==> config.mk <==
export PLATFORM = ihp-sg13g2
export DESIGN_NAME = fir_upsampler
export DESIGN_NICKNAME = d
export VERILOG_FILES = /design/src/rtl/fir_upsampler_pkg.sv /design/src/rtl/fir_tap_mac.sv /design/src/rtl/fir_upsampler.sv
export SDC_FILE = /design/constraint.sdc
export NUM_CORES = 1
export LEC_CHECK = 0
export BUFFER_PORTS_ARGS = -buffer_cell sg13g2_buf_2
export CAP_MARGIN = 5
export CORE_MARGIN = 20
export CORE_UTILIZATION = 50
export DETAILED_ROUTE_END_ITERATION = 12
export HOLD_SLACK_MARGIN = 0.02
export PLACE_DENSITY_LB_ADDON = 0.08
export SYNTH_ARGS = -nofsm -noshare
export SYNTH_HDL_FRONTEND = slang
export SYNTH_HIERARCHICAL = 1
export SYNTH_SLANG_ARGS = --single-unit
==> constraint.sdc <==
create_clock -name CLOCK_50_I -period 7.15 [get_ports CLOCK_50_I]
set_input_delay 0.715 -clock CLOCK_50_I [delete_from_list [all_inputs] [get_ports CLOCK_50_I]]
set_output_delay 0.715 -clock CLOCK_50_I [all_outputs]
set_load 0.05 [all_outputs]
==> src/rtl/fir_upsampler_pkg.sv <==
// Shared types and default coefficients for the 2x chroma upsampler.
package fir_pkg;

  typedef enum logic [1:0] {
    S_IDLE,
    S_RUN,
    S_FLUSH
  } state_t;

  localparam int DEF_C0    = 21;
  localparam int DEF_C1    = 52;
  localparam int DEF_C2    = 159;
  localparam int DEF_ROUND = 128;
  localparam int DEF_SHIFT = 8;

  // Signed accumulator width; leaves headroom for the full positive tap sum.
  function automatic int acc_width(input int data_w);
    return data_w + 12;
  endfunction

endpackage

==> src/rtl/fir_tap_mac.sv <==
// One channel: 6-entry sample window, symmetric 6-tap MAC, clamp and output register.
module fir_tap_mac
  import fir_pkg::*;
#(
  parameter int DATA_W = 8,
  parameter int C0     = DEF_C0,
  parameter int C1     = DEF_C1,
  parameter int C2     = DEF_C2,
  parameter int ROUND  = DEF_ROUND,
  parameter int SHIFT  = DEF_SHIFT
) (
  input  logic              CLOCK_50_I,
  input  logic              resetn,
  input  logic              clear,
  input  logic              push,
  input  logic              sol_push,
  input  logic              flush_push,
  input  logic              load,
  input  logic [DATA_W-1:0] x,
  output logic [DATA_W-1:0] even,
  output logic [DATA_W-1:0] odd
);

  localparam int ACC_W = acc_width(DATA_W);
  localparam logic signed [ACC_W-1:0] K0   = ACC_W'(C0);
  localparam logic signed [ACC_W-1:0] K1   = ACC_W'(C1);
  localparam logic signed [ACC_W-1:0] K2   = ACC_W'(C2);
  localparam logic signed [ACC_W-1:0] KR   = ACC_W'(ROUND);
  localparam logic signed [ACC_W-1:0] KMAX = ACC_W'((1 << DATA_W) - 1);

  logic [DATA_W-1:0] win  [6];
  logic [DATA_W-1:0] nwin [6];

  logic signed [ACC_W-1:0] s05, s14, s23, acc, res;
  logic [DATA_W-1:0] odd_next;

  // SOL seeds the right half with x0 so the left edge is replicated by later shifts.
  always_comb begin
    for (int unsigned i = 0; i < 5; i++) nwin[i] = win[i+1];
    nwin[5] = flush_push ? win[5] : x;
    if (sol_push) begin
      nwin[3] = x;
      nwin[4] = x;
      nwin[5] = x;
    end
  end

  always_comb begin
    s05 = ACC_W'(nwin[0]) + ACC_W'(nwin[5]);
    s14 = ACC_W'(nwin[1]) + ACC_W'(nwin[4]);
    s23 = ACC_W'(nwin[2]) + ACC_W'(nwin[3]);
    acc = K0 * s05 - K1 * s14 + K2 * s23 + KR;
    res = acc >>> SHIFT;
    if (res < 0)         odd_next = '0;
    else if (res > KMAX) odd_next = '1;
    else                 odd_next = res[DATA_W-1:0];
  end

  always_ff @(posedge CLOCK_50_I or negedge resetn) begin
    if (!resetn) begin
      for (int unsigned i = 0; i < 6; i++) win[i] <= '0;
      even <= '0;
      odd  <= '0;
    end else if (clear) begin
      for (int unsigned i = 0; i < 6; i++) win[i] <= '0;
    end else begin
      if (push) begin
        for (int unsigned i = 0; i < 6; i++) win[i] <= nwin[i];
      end
      if (load) begin
        even <= nwin[2];
        odd  <= odd_next;
      end
    end
  end

endmodule

==> src/rtl/fir_upsampler.sv <==
// 2x horizontal chroma upsampler: shared line FSM and handshakes over NUM_CH tap/MAC channels.
module fir_upsampler
  import fir_pkg::*;
#(
  parameter int DATA_W = 8,
  parameter int NUM_CH = 2,
  parameter int C0     = DEF_C0,
  parameter int C1     = DEF_C1,
  parameter int C2     = DEF_C2,
  parameter int ROUND  = DEF_ROUND,
  parameter int SHIFT  = DEF_SHIFT
) (
  input  logic                     CLOCK_50_I,
  input  logic                     resetn,
  input  logic                     clear,
  input  logic                     in_valid,
  output logic                     in_ready,
  input  logic [NUM_CH*DATA_W-1:0] in_data,
  input  logic                     in_sol,
  input  logic                     in_eol,
  output logic                     out_valid,
  input  logic                     out_ready,
  output logic [NUM_CH*DATA_W-1:0] out_even,
  output logic [NUM_CH*DATA_W-1:0] out_odd,
  output logic                     out_sol,
  output logic                     out_eol,
  output logic                     line_err
);

  state_t     state, state_next;
  logic [1:0] push_cnt, push_cnt_next;
  logic [1:0] flush_cnt, flush_cnt_next;
  logic       slot_free, accept;
  logic       push, sol_push, flush_push, set_err;
  logic       emit, emit_sol, emit_eol;

  assign slot_free = !out_valid || out_ready;
  assign in_ready  = (state != S_FLUSH) && slot_free && !clear;
  assign accept    = in_valid && in_ready;

  always_comb begin
    state_next     = state;
    flush_cnt_next = flush_cnt;
    push           = 1'b0;
    sol_push       = 1'b0;
    flush_push     = 1'b0;
    set_err        = 1'b0;
    case (state)
      S_IDLE: begin
        if (accept) begin
          if (in_sol) begin
            push       = 1'b1;
            sol_push   = 1'b1;
            state_next = in_eol ? S_FLUSH : S_RUN;
          end else begin
            set_err = 1'b1;
          end
        end
      end
      S_RUN: begin
        if (accept) begin
          push = 1'b1;
          if (in_sol) begin
            sol_push = 1'b1;
            set_err  = 1'b1;
          end
          if (in_eol) state_next = S_FLUSH;
        end
      end
      S_FLUSH: begin
        if (slot_free && !clear) begin
          push       = 1'b1;
          flush_push = 1'b1;
          if (flush_cnt == 2'd2) begin
            flush_cnt_next = '0;
            state_next     = S_IDLE;
          end else begin
            flush_cnt_next = flush_cnt + 2'd1;
          end
        end
      end
      default: state_next = S_IDLE;
    endcase
  end

  always_comb begin
    push_cnt_next = sol_push ? 2'd0 : ((push_cnt == 2'd3) ? 2'd3 : push_cnt + 2'd1);
    emit          = push && (push_cnt_next == 2'd3);
    emit_sol      = push && !sol_push && (push_cnt == 2'd2);
    emit_eol      = flush_push && (flush_cnt == 2'd2);
  end

  always_ff @(posedge CLOCK_50_I or negedge resetn) begin
    if (!resetn) begin
      state     <= S_IDLE;
      push_cnt  <= '0;
      flush_cnt <= '0;
      out_valid <= 1'b0;
      out_sol   <= 1'b0;
      out_eol   <= 1'b0;
      line_err  <= 1'b0;
    end else if (clear) begin
      state     <= S_IDLE;
      push_cnt  <= '0;
      flush_cnt <= '0;
      out_valid <= 1'b0;
    end else begin
      state     <= state_next;
      flush_cnt <= flush_cnt_next;
      if (push) push_cnt <= push_cnt_next;
      if (emit) begin
        out_valid <= 1'b1;
        out_sol   <= emit_sol;
        out_eol   <= emit_eol;
      end else if (out_ready) begin
        out_valid <= 1'b0;
      end
      if (set_err) line_err <= 1'b1;
    end
  end

  for (genvar g = 0; g < NUM_CH; g++) begin : g_ch
    fir_tap_mac #(
      .DATA_W (DATA_W),
      .C0     (C0),
      .C1     (C1),
      .C2     (C2),
      .ROUND  (ROUND),
      .SHIFT  (SHIFT)
    ) u_mac (
      .CLOCK_50_I (CLOCK_50_I),
      .resetn     (resetn),
      .clear      (clear),
      .push       (push),
      .sol_push   (sol_push),
      .flush_push (flush_push),
      .load       (emit),
      .x          (in_data[g*DATA_W +: DATA_W]),
      .even       (out_even[g*DATA_W +: DATA_W]),
      .odd        (out_odd[g*DATA_W +: DATA_W])
    );
  end

endmodule

---- After elaboration in Yosys (flattened, before gate mapping) ----
Index checks and enable logic that the tools add are counted.
word-level totals
  word-level logic and storage cells ...... 123
  register bits after elaboration ......... 122
  input bits .............................. 23
operators by class
  order comparisons ....................... 4
  equal/unequal tests ..................... 13
  bitwise gates (word level) .............. 1
  multiply operators ...................... 6
  $add $sub $neg .......................... 14
  muxes and demuxes ....................... 42
  reduce and logical (&&, ||, !) cells .... 22
operator list
  kind                                                         count
  2-to-1 mux 40 bit                                            4
  adder 8 x 8 -> 9 bit                                         6
  2-to-1 mux 24 bit                                            2
  2-to-1 mux 8 bit                                             6
  adder 20 bit                                                 2
  adder 20 x 9 -> 20 bit, second input constant                2
  multiplier 5 x 20 -> 18 bit, first input constant            2
  multiplier 6 x 20 -> 20 bit, first input constant            2
  multiplier 9 x 20 -> 20 bit, first input constant            2
  subtractor 20 bit                                            2
  2-to-1 mux 2 bit                                             16
  > comparator 12 x 9 -> 1 bit, second input constant          2
  less-than comparator 12 x 1 -> 1 bit, second input constant  2
  != test 3 bit, second input constant                         6
  2-to-1 mux 1 bit                                             11
  equality test 2 bit, second input constant                   5
  logical AND 1 bit                                            8
  one-hot mux 2 bit (3 select lines)                           1
  AND reduction 2 bit                                          3
  AND reduction 6 bit                                          1
  nonzero test 2 bit                                           3
  adder 2 x 1 -> 2 bit, second input constant                  2
  logical NOT 1 bit                                            3
  one-hot mux 1 bit (3 select lines)                           1
  other kinds (8)                                              8

---- Longest topological paths before layout ----
Gate-level depths: netlist (run 1).
  depth after elaboration ................. 16
  gate-level depth with buffers ........... 42

---- Hierarchy ----
The synthesis (run 1) kept the hierarchy.
modules (own cells, without submodules)
  module         cells each  area each (µm²)  times used
  fir_tap_mac    1800        20463.1          2
  fir_upsampler  61          1005.1           1

---- Worst setup path before layout (run 1) ----
OpenSTA, ideal clock, no wires.
  path kind ............................... input -> register
  start ................................... input in_sol
  end ..................................... register g_ch[0].u_mac.odd[6]
  stages .................................. 39
  buffers on the path ..................... 10
  library setup time ...................... 125 ps
  arrival ................................. 5255 ps
  slack ................................... 1770 ps
  path through ............................ nor2b_1 -> nand3_1 -> inv_1 -> buf_16 -> mux2_1 -> xnor2_1 -> nor2_2 -> buf_4 -> a21o_2 -> buf_4 -> xnor2_1 -> mux2_1 -> buf_1 -> nor3_1 -> o21ai_1 -> and4_1 -> buf_1 -> xnor2_1 -> [3 not listed] -> a221oi_1 -> buf_2 -> o21ai_1 -> buf_2 -> a21oi_2 -> mux2_2 -> xnor2_1 -> xor2_1 -> a21oi_1 -> xnor2_1 -> a21o_1 -> buf_8 -> a21oi_2 -> nor2_2 -> a21o_1 -> a21o_1 -> buf_4 -> nand3_1
between the ends
  word-level cells in the longest chain between the ends .. 12
  elaborated cells on any way between the ends .. 22
  those cells by class .................... add/sub (6); mul (3); order compare (2); eq/ne (1); mux (8); reduce/logical (2)
RTL lines
  what                                                                               RTL line                                  source
  from (decl)                                                                        fir_upsampler.sv:19                       input logic in_sol,
  2-to-1 mux 1 bit (*)                                                               fir_upsampler.sv:51, fir_upsampler.sv:63
  2-to-1 mux 1 bit (*)                                                               fir_upsampler.sv:50                       if (accept) begin
  2-to-1 mux 1 bit (*)                                                               n/a
  named net sol_push                                                                 fir_upsampler.sv:34                       logic push, sol_push, flush_push, set_err;
  2-to-1 mux 24 bit                                                                  fir_tap_mac.sv:41                         if (sol_push) begin
  adder 8 x 8 -> 9 bit, on equally long branches                                     fir_tap_mac.sv:49, fir_tap_mac.sv:50
  multiplier 6 x 20 -> 20 bit / multiplier 5 x 20 -> 18 bit (equally long branches)  fir_tap_mac.sv:52                         acc = K0 * s05 - K1 * s14 + K2 * s23 + KR;
  subtractor 20 bit                                                                  fir_tap_mac.sv:52
  adder 20 bit                                                                       fir_tap_mac.sv:52
  adder 20 x 9 -> 20 bit                                                             fir_tap_mac.sv:52
  > comparator 12 x 9 -> 1 bit                                                       fir_tap_mac.sv:55                         else if (res > KMAX) odd_next = '1;
  2-to-1 mux 8 bit                                                                   fir_tap_mac.sv:55
  2-to-1 mux 8 bit                                                                   fir_tap_mac.sv:54                         if (res < 0) odd_next = '0;
  to (signal assigned)                                                               fir_tap_mac.sv:72                         odd <= odd_next;
  to (decl)                                                                          fir_tap_mac.sv:21                         output logic [DATA_W-1:0] odd
Mark *: on every way through the listed nets, which the timed path passes. The rest lies on a longest branch.
A chain may end at the register's enable or synchronous reset.

---- Final worst setup path (run 1) ----
  start ................................... input in_sol
  end ..................................... register g_ch[0].u_mac.odd[5]
The elaborated chain is that of the path after synthesis.

==> results of run 1 <==
## logic make-up (layout without fill, tap and decap cells)
kind of cell	Yosys count	after routing
compound gates	948	948
buf+inv	556	426
xor+xnor	415	415
mux	124	124
simple gates	1496	1496
flops	122	122
## layout make-up
cell class | instances | area (sq um)
fillers | 5079 | 39910
multi-input cells | 2983 | 31260
flip-flops and latches | 122 | 5977
clock buffers | 49 | 2223
repair buffers | 284 | 2170
inverters | 87 | 484.4
clock inverters | 6 | 32.66
## layer usage
metal / routed length (um) / global-route usage, %
Metal2: 45090 / 25.02
Metal3: 47480 / 20.50
Metal4: 3127 / 0.08236
Metal5: 15 / 0
## tightest hold or removal path, cell delays in order, from the launching register on
cell      delay, ps
dfrbpq_1        170
nand2_1          40
o21ai_1          40
## what timing repair did
action                                  CTS  global route
gates resized for setup                   0             2
setup buffers                             0             1
endpoints found under the setup margin    0             8
## power by group through the flow
| stage | Sequential [mW] | Combinational, mW | Clock, mW |
|---|---|---|---|
| final | 0.954 | 2.70 | 1.34 |
| after global routing | 0.956 | 2.98 | 1.38 |
| after CTS | 0.954 | 2.68 | 1.34 |
| after detailed placement | 0.961 | 2.67 | 0 |
| after global placement | 0.960 | 2.62 | 0 |
| after floorplan | 0.961 | 2.34 | 0 |
## stage by stage
step | util [%] | power, mW
after global placement | 48.58 | 3.584
after CTS | 51.33 | 4.984
after detailed placement | 48.58 | 3.635
final | 51.37 | 4.995
after floorplan | - | 3.297
after global routing | 51.37 | 5.324
## how the worst min path moves through the flow
stage / start / endpoint / depth (start not counted)
after detailed placement: g_ch[1].u_mac/even[7] / g_ch[1].u_mac/even[7] / 2
after CTS: g_ch[0].u_mac/even[7] / g_ch[0].u_mac/even[7] / 2
after floorplan: flush_cnt[1] / flush_cnt[1] / 2
final: g_ch[0].u_mac/even[7] / g_ch[0].u_mac/even[7] / 2
after global routing: line_err / line_err / 1
after global placement: g_ch[1].u_mac/even[7] / g_ch[1].u_mac/even[7] / 2
## cell usage in the layout (no fill, tap or decap), types with 79 or more instances in the layout
master    count
nand2b_1    110
o21ai_1     311
a21o_1       99
a221oi_1    114
xor2_1       86
nor2_1      336
mux2_1      116
dfrbpq_1    122
nand2_1     329
inv_1        91
nor3_1      110
and2_1      115
nand3_1     153
a21oi_1     327
xnor2_1     329
a22oi_1      79
buf_1       224
## synthesized netlist by cell type (6+ instances only)
master | n | area (sq um)
nor2_1 | 336 | 2439
buf_1 | 335 | 2431
nand2_1 | 329 | 2388
xnor2_1 | 329 | 4776
a21oi_1 | 327 | 2967
o21ai_1 | 311 | 2821
nand3_1 | 153 | 1388
dfrbpq_1 | 122 | 5977
mux2_1 | 116 | 2105
and2_1 | 115 | 1043
a221oi_1 | 114 | 1655
nand2b_1 | 110 | 997.9
nor3_1 | 110 | 997.9
a21o_1 | 99 | 1257
xor2_1 | 86 | 1248
inv_1 | 85 | 462.7
a22oi_1 | 79 | 857.0
nor2b_1 | 77 | 698.5
buf_2 | 68 | 616.9
or2_1 | 62 | 562.5
buf_4 | 46 | 667.7
nor4_1 | 41 | 446.3
or3_1 | 30 | 381.0
nand4_1 | 29 | 315.7
and3_1 | 24 | 304.8
buf_8 | 18 | 424.6
nand3b_1 | 18 | 228.6
a21oi_2 | 16 | 232.2
and4_1 | 10 | 145.2
nand2_2 | 10 | 108.9
or4_1 | 8 | 116.1
nor4_2 | 7 | 152.4
nor2_2 | 6 | 65.32
nor3_2 | 6 | 97.98
or2_2 | 6 | 65.32
## registers in the layout (all words and copies together) (netlist names)
signal	flops
flush_cnt	2
g_ch.u_mac/even	16
g_ch.u_mac/win	32
line_err	1
g_ch.u_mac/odd	16
out_sol	1
push_cnt	2
out_eol	1
g_ch.u_mac/nwin	48
out_valid	1
state	2
==> flow_metrics.env, run 1 <==
export IMPL_die_h_um=329.6
export IMPL_syn_to_final_growth_pct=0.5148
export IMPL_min_period_ps=6591
export IMPL_grt_usage_pct=11.31
export IMPL_syn_inst=3661
export IMPL_crit_buf_inv=5
export IMPL_worstPathRequired_ps=7310
export IMPL_drtAntennaViolNets=0
export IMPL_diodes=0
export IMPL_core_sq_um=82060
export IMPL_synth_distinct_cells=44
export IMPL_ir_drop_uv=4421
export IMPL_drive_above_1_share_pct=5.069
export IMPL_root_buffer="buf_16"
export IMPL_cts_buffer_depth=3
export IMPL_grt_pass1_vias=23631
export IMPL_rows=75
export IMPL_ios=60
export IMPL_violations="max-fanout violations"
export IMPL_yosysSeqAreaShare_pct=14.25
export IMPL_rsz0062_at_grt="no"
export IMPL_cp_arrival_ps=6760
export IMPL_synth_simple_area_share_pct=31.15
export IMPL_post_dp_cell_area_sq_um=39860
export IMPL_port_buffers=59
export IMPL_fin_hold_ws_ps=280.0
export IMPL_pwr_share_comb_pct=54.0
export IMPL_cts_sinks=122
export IMPL_grt_max_degree=17
export IMPL_wire_per_inst_um=27.11
export IMPL_cts_tree="done"
export IMPL_cap_violations=0
export IMPL_worstMarginPinSlew_ps=553.7
export IMPL_place_congestion=0.5122
export IMPL_rr_worst_depth=32
export IMPL_yosys_most_used_dff="dfrbpq_1"
export IMPL_fin_cells=3531
export IMPL_slowest_delay_ps=400
export IMPL_finalSetupTns_ps=0
export IMPL_avgViaCountPerCell=6.841
export IMPL_cts_hold_buf=0
export IMPL_timing_slew_headroom_pct=77.92
export IMPL_endpoint_kind="flip-flop"
export IMPL_worst_slack_ps=559.2
export IMPL_initial_utilization_pct=51.10
export IMPL_leakage_nw=2663
export IMPL_cp_start_kind="primary input"
export IMPL_crit_slowest_cell="a221oi_1"
export IMPL_nWellTaps=0
export IMPL_drc=0
export IMPL_vias=24157
export IMPL_drv_fanout=1
export IMPL_reg2reg_from="state[1]"
export IMPL_critPathLaunch="in_sol"
export IMPL_clock_fmax_mhz=151.7
export IMPL_p_seq_share_pct=19.1
export IMPL_power_switching_mw=1.944
export IMPL_cp_common_cell="xnor2_1"
export IMPL_htreeDepth=5
export IMPL_antenna_found_initial=0
export IMPL_dieArea_sq_um=108600
export IMPL_powerDensity_nw_per_um2=118.5
export IMPL_synth_nets=3684
export IMPL_clkPwrFrac_pct=26.9
export IMPL_finalMaxSlewViolations=0
export IMPL_path_class="primary input to flip-flop"
export IMPL_die_w_um=329.6
export IMPL_syn_cell_area_sq_um=41930
export IMPL_overflow=0
export IMPL_ys_seq_elements=122
export IMPL_final_net_count=3550
export IMPL_drt_total_wl_mm=95.72
export IMPL_outcome="finished, violations left"
export IMPL_clk_pin_slew_worst_paths_ps=20
export IMPL_path_max_fanout=8
export IMPL_hold_viol=0
export IMPL_fin_worst_skew_ps=9.191
export IMPL_synth_avg_cell_area_sq_um=11.45
export IMPL_grt_pass1_wl_mm=150.6
export IMPL_place_hpwl_mm=78.93
export IMPL_cts_inserted_buffers=49
export IMPL_p_int_mw=3.049
export IMPL_synth_comb_area_leader="simple AND/OR/NAND/NOR gates"
export IMPL_yosys_warnings=5
export IMPL_synth_compound_area_share_pct=23.42
export IMPL_clock_latency_ps=290
export IMPL_cp_num_cells=33
export IMPL_fin_crit_sh_pct=92.18
export IMPL_drt_pass1_iter_count=5
export IMPL_preCtsSetupSlack_ps=264.1
export IMPL_r2r_slack_ps=850
export IMPL_switching_share_pct=38.92
export IMPL_synthMuxAreaShare_pct=5.573
export IMPL_postLayoutCellArea_sq_um=42150
export IMPL_hold_path_class="flip-flop to flip-flop"
export IMPL_yosys_area_share_xor_xnor_pct=14.37
export IMPL_worstReg2RegEnd="g_ch[0].u_mac/odd[5]"
export IMPL_setup_violations=0
export IMPL_drt_initial_drc_count=1584
export IMPL_dp_cells=3475
export IMPL_crit_family="compound AO/OA/AOI/OAI gates"
export IMPL_cp_endpoint="g_ch[0].u_mac/odd[5]"
No activity file was read; power rests on OpenSTA's default activity.
==> inputs of run 2 (changes only) <==
- ABC_AREA: unset -> 1
==> run 2 against run 1 <==
Effect of this change: area after synthesis shrank 36%; the flow still finishes with violations (max-fanout violations); count of clock-buffer cells in the layout is the same; clock skew grew 10 ps.
==> flow_metrics.env, run 2 <==
export IMPL_outcome="finished, violations left"
export IMPL_violations="max-fanout violations"
export IMPL_clock_latency_ps=370
export IMPL_crit_slowest_cell="xor2_1"
export IMPL_ys_seq_elements=122
export IMPL_min_period_ps=6192
export IMPL_layout_common_cells="nand2_1 (596), inv_1 (351), nand3_1 (275)"
export IMPL_cts_resized=0
export IMPL_largest_reg_flops=48
export IMPL_cts_hold_buf=0
export IMPL_synth_compound_area_share_pct=11.11
export IMPL_seqCellArea_sq_um=5977
export IMPL_wl_metal3_mm=24.23
export IMPL_wire_per_inst_um=19.49
export IMPL_syn_to_final_growth_pct=8.292
export IMPL_cts_buffer_depth=3
export IMPL_htreeDepth=5
export IMPL_die_w_um=271.6
export IMPL_fin_cells=2602
export IMPL_drt_initial_drc_count=613
export IMPL_layout_commonest_cell="nand2_1"
export IMPL_antenna_found_initial=0
export IMPL_syn_cell_area_sq_um=26830
export IMPL_multi_input_area_sq_um=18610
export IMPL_synth_comb_area_leader="simple AND/OR/NAND/NOR gates"
export IMPL_nWellTaps=0
export IMPL_endpoint_kind="flip-flop"
export IMPL_vias=14750
export IMPL_cts_sinks=122
export IMPL_synth_top_area_share_pct=22.28
export IMPL_hold_path_class="flip-flop to flip-flop"
export IMPL_finalSetupTns_ps=0
export IMPL_slowest_delay_ps=470
export IMPL_ys_top_cells_by_area="dfrbpq_1 (22%), nand2_1 (16%), xnor2_1 (12%)"
export IMPL_die_h_um=271.6
export IMPL_synth_avg_cell_area_sq_um=10.91
export IMPL_yosys_warnings=5
export IMPL_cap_violations=0
export IMPL_rr_worst_depth=53
export IMPL_path_max_fanout=8
export IMPL_cp_arrival_ps=6440
export IMPL_metal2Wirelength_mm=25.09
export IMPL_clk_pin_slew_worst_paths_ps=30
export IMPL_final_util_pct=55.36
export IMPL_synth_common_cells="nand2_1 (596), inv_1 (345), nand3_1 (275)"
export IMPL_cp_start_kind="primary input"
export IMPL_min_from="g_ch[1].u_mac/odd[6]"
export IMPL_grt_pass1_wl_mm=82.68
export IMPL_root_buffer="buf_8"
export IMPL_drive_above_1_share_pct=9.685
export IMPL_synth_largest_area_cell="dfrbpq_1"
export IMPL_worstReg2RegEnd="g_ch[1].u_mac/odd[7]"
export IMPL_hold_viol=0
export IMPL_ios=60
export IMPL_cts_tree="done"
export IMPL_rows=60
export IMPL_diodes=0
export IMPL_synth_simple_area_share_pct=40.09
export IMPL_dieArea_sq_um=73780
export IMPL_grt_usage_pct=9.087
export IMPL_yosysSeqAreaShare_pct=22.28
export IMPL_cp_common_cell="nand2_2"
export IMPL_rsz0062_at_grt="no"
export IMPL_final_net_count=2621
export IMPL_drc=0
export IMPL_avgViaCountPerCell=5.669
export IMPL_drt_total_wl_mm=50.70
export IMPL_dp_cells=2547
export IMPL_overflow=0
export IMPL_drv_fanout=1
export IMPL_fillCellCount=3152
export IMPL_worstMarginPinSlew_ps=559.2
export IMPL_place_congestion=0.5050
export IMPL_grt_pass1_vias=14648
export IMPL_syn_inst=2459
export IMPL_fin_crit_sh_pct=86.60
export IMPL_core_sq_um=52470
export IMPL_whs_path_depth=2
export IMPL_drt_pass1_iter_count=5
export IMPL_grt_max_degree=17
export IMPL_clock_fmax_mhz=161.5
export IMPL_min_to="g_ch[1].u_mac/odd[6]"
export IMPL_fin_worst_skew_ps=19.45
export IMPL_yosys_most_used_dff="dfrbpq_1"
export IMPL_port_buffers=59
export IMPL_synthMuxAreaShare_pct=0
export IMPL_synth_most_common_cell="nand2_1"
export IMPL_drtAntennaViolNets=0
export IMPL_timing_slew_headroom_pct=77.70
export IMPL_initial_utilization_pct=51.12
export IMPL_place_hpwl_mm=42.30
export IMPL_finalMaxSlewViolations=0
export IMPL_synth_distinct_cells=30
export IMPL_worstPathRequired_ps=7390
export IMPL_setup_violations=0
export IMPL_reg2reg_from="state[1]"
export IMPL_wl_metal4_mm=1.363
export IMPL_cts_inserted_buffers=49
export IMPL_synth_nets=2482
export IMPL_path_class="primary input to flip-flop"
export IMPL_r2r_slack_ps=1150
export IMPL_yosys_area_share_xor_xnor_pct=18.18
export IMPL_post_cts_setup_buffers=0
-- run 2: cell types whose count changed in the layout (fill, tap and decap cells not counted), moves of 113 or more --
cell	before	now
a21oi_1	327	99
a221oi_1	114	0
buf_1	224	59
inv_1	91	351
mux2_1	116	0
nand2_1	329	596
nand3_1	153	275
nor2_1	336	172
o21ai_1	311	165
xnor2_1	329	216
-- run 2: worst max-delay path by stage --
stage / to / slack [ps] / startpoint / cells after the start
6_report: g_ch[1].u_mac/odd[7] / 960 / out_ready / 55
5_1_grt: g_ch[1].u_mac/odd[0] / 340 / out_ready / 55
4_1_cts: g_ch[1].u_mac/odd[7] / 1020 / out_ready / 55
3_5_place_dp: g_ch[1].u_mac/odd[7] / 660 / out_ready / 55
3_3_place_gp: g_ch[1].u_mac/odd[1] / 760 / out_ready / 55
2_1_floorplan: g_ch[0].u_mac/odd[0] / 1920 / out_ready / 55
-- run 2: per-layer routing --
layer	GRT usage, %	vias up	share of wire (%)
Metal4	0.1115	4	2.7
Metal5	0	-	0.043
Metal2	20.54	6434	49
Metal3	16.10	237	48
Metal1	-	8075	-
-- run 2: through the flow --
stage / cell area (sq um) / worst slack (ps) / hold slack [ps]
final: 29050 / 957.8 / 288.8
after global routing: 29050 / 344.3 / 291.6
after CTS: 29050 / 1021 / 290.9
after detailed placement: 27510 / 658.5 / 281.2
after global placement: 27510 / 763.3 / 272.0
after floorplan: 26830 / 1921 / 267.2
-- run 2: cells by family after synthesis --
| group | count (synthesis) |
|---|---|
| xor+xnor | 336 |
| flops | 122 |
| simple gates | 1308 |
| buf+inv | 384 |
| compound gates | 309 |
-- run 2: final cells by class --
class,count,area share (%)
multi-input combinational,1953,64.07
inverter,354,6.752
timing repair buffer,118,3.316
clock buffer,49,5.178
clock inverter,6,0.1124
sequential,122,20.57
-- run 2: critical path: cells and delay by family --
family | cells | cell delay [ps]
simple gates | 35 | 2460
compound gates | 7 | 880
xor+xnor | 7 | 1620
buf+inv | 6 | 770
Power of run 2 is not shown: default switching activity piles up to over one toggle a cycle in this logic, so the estimate is an artifact.
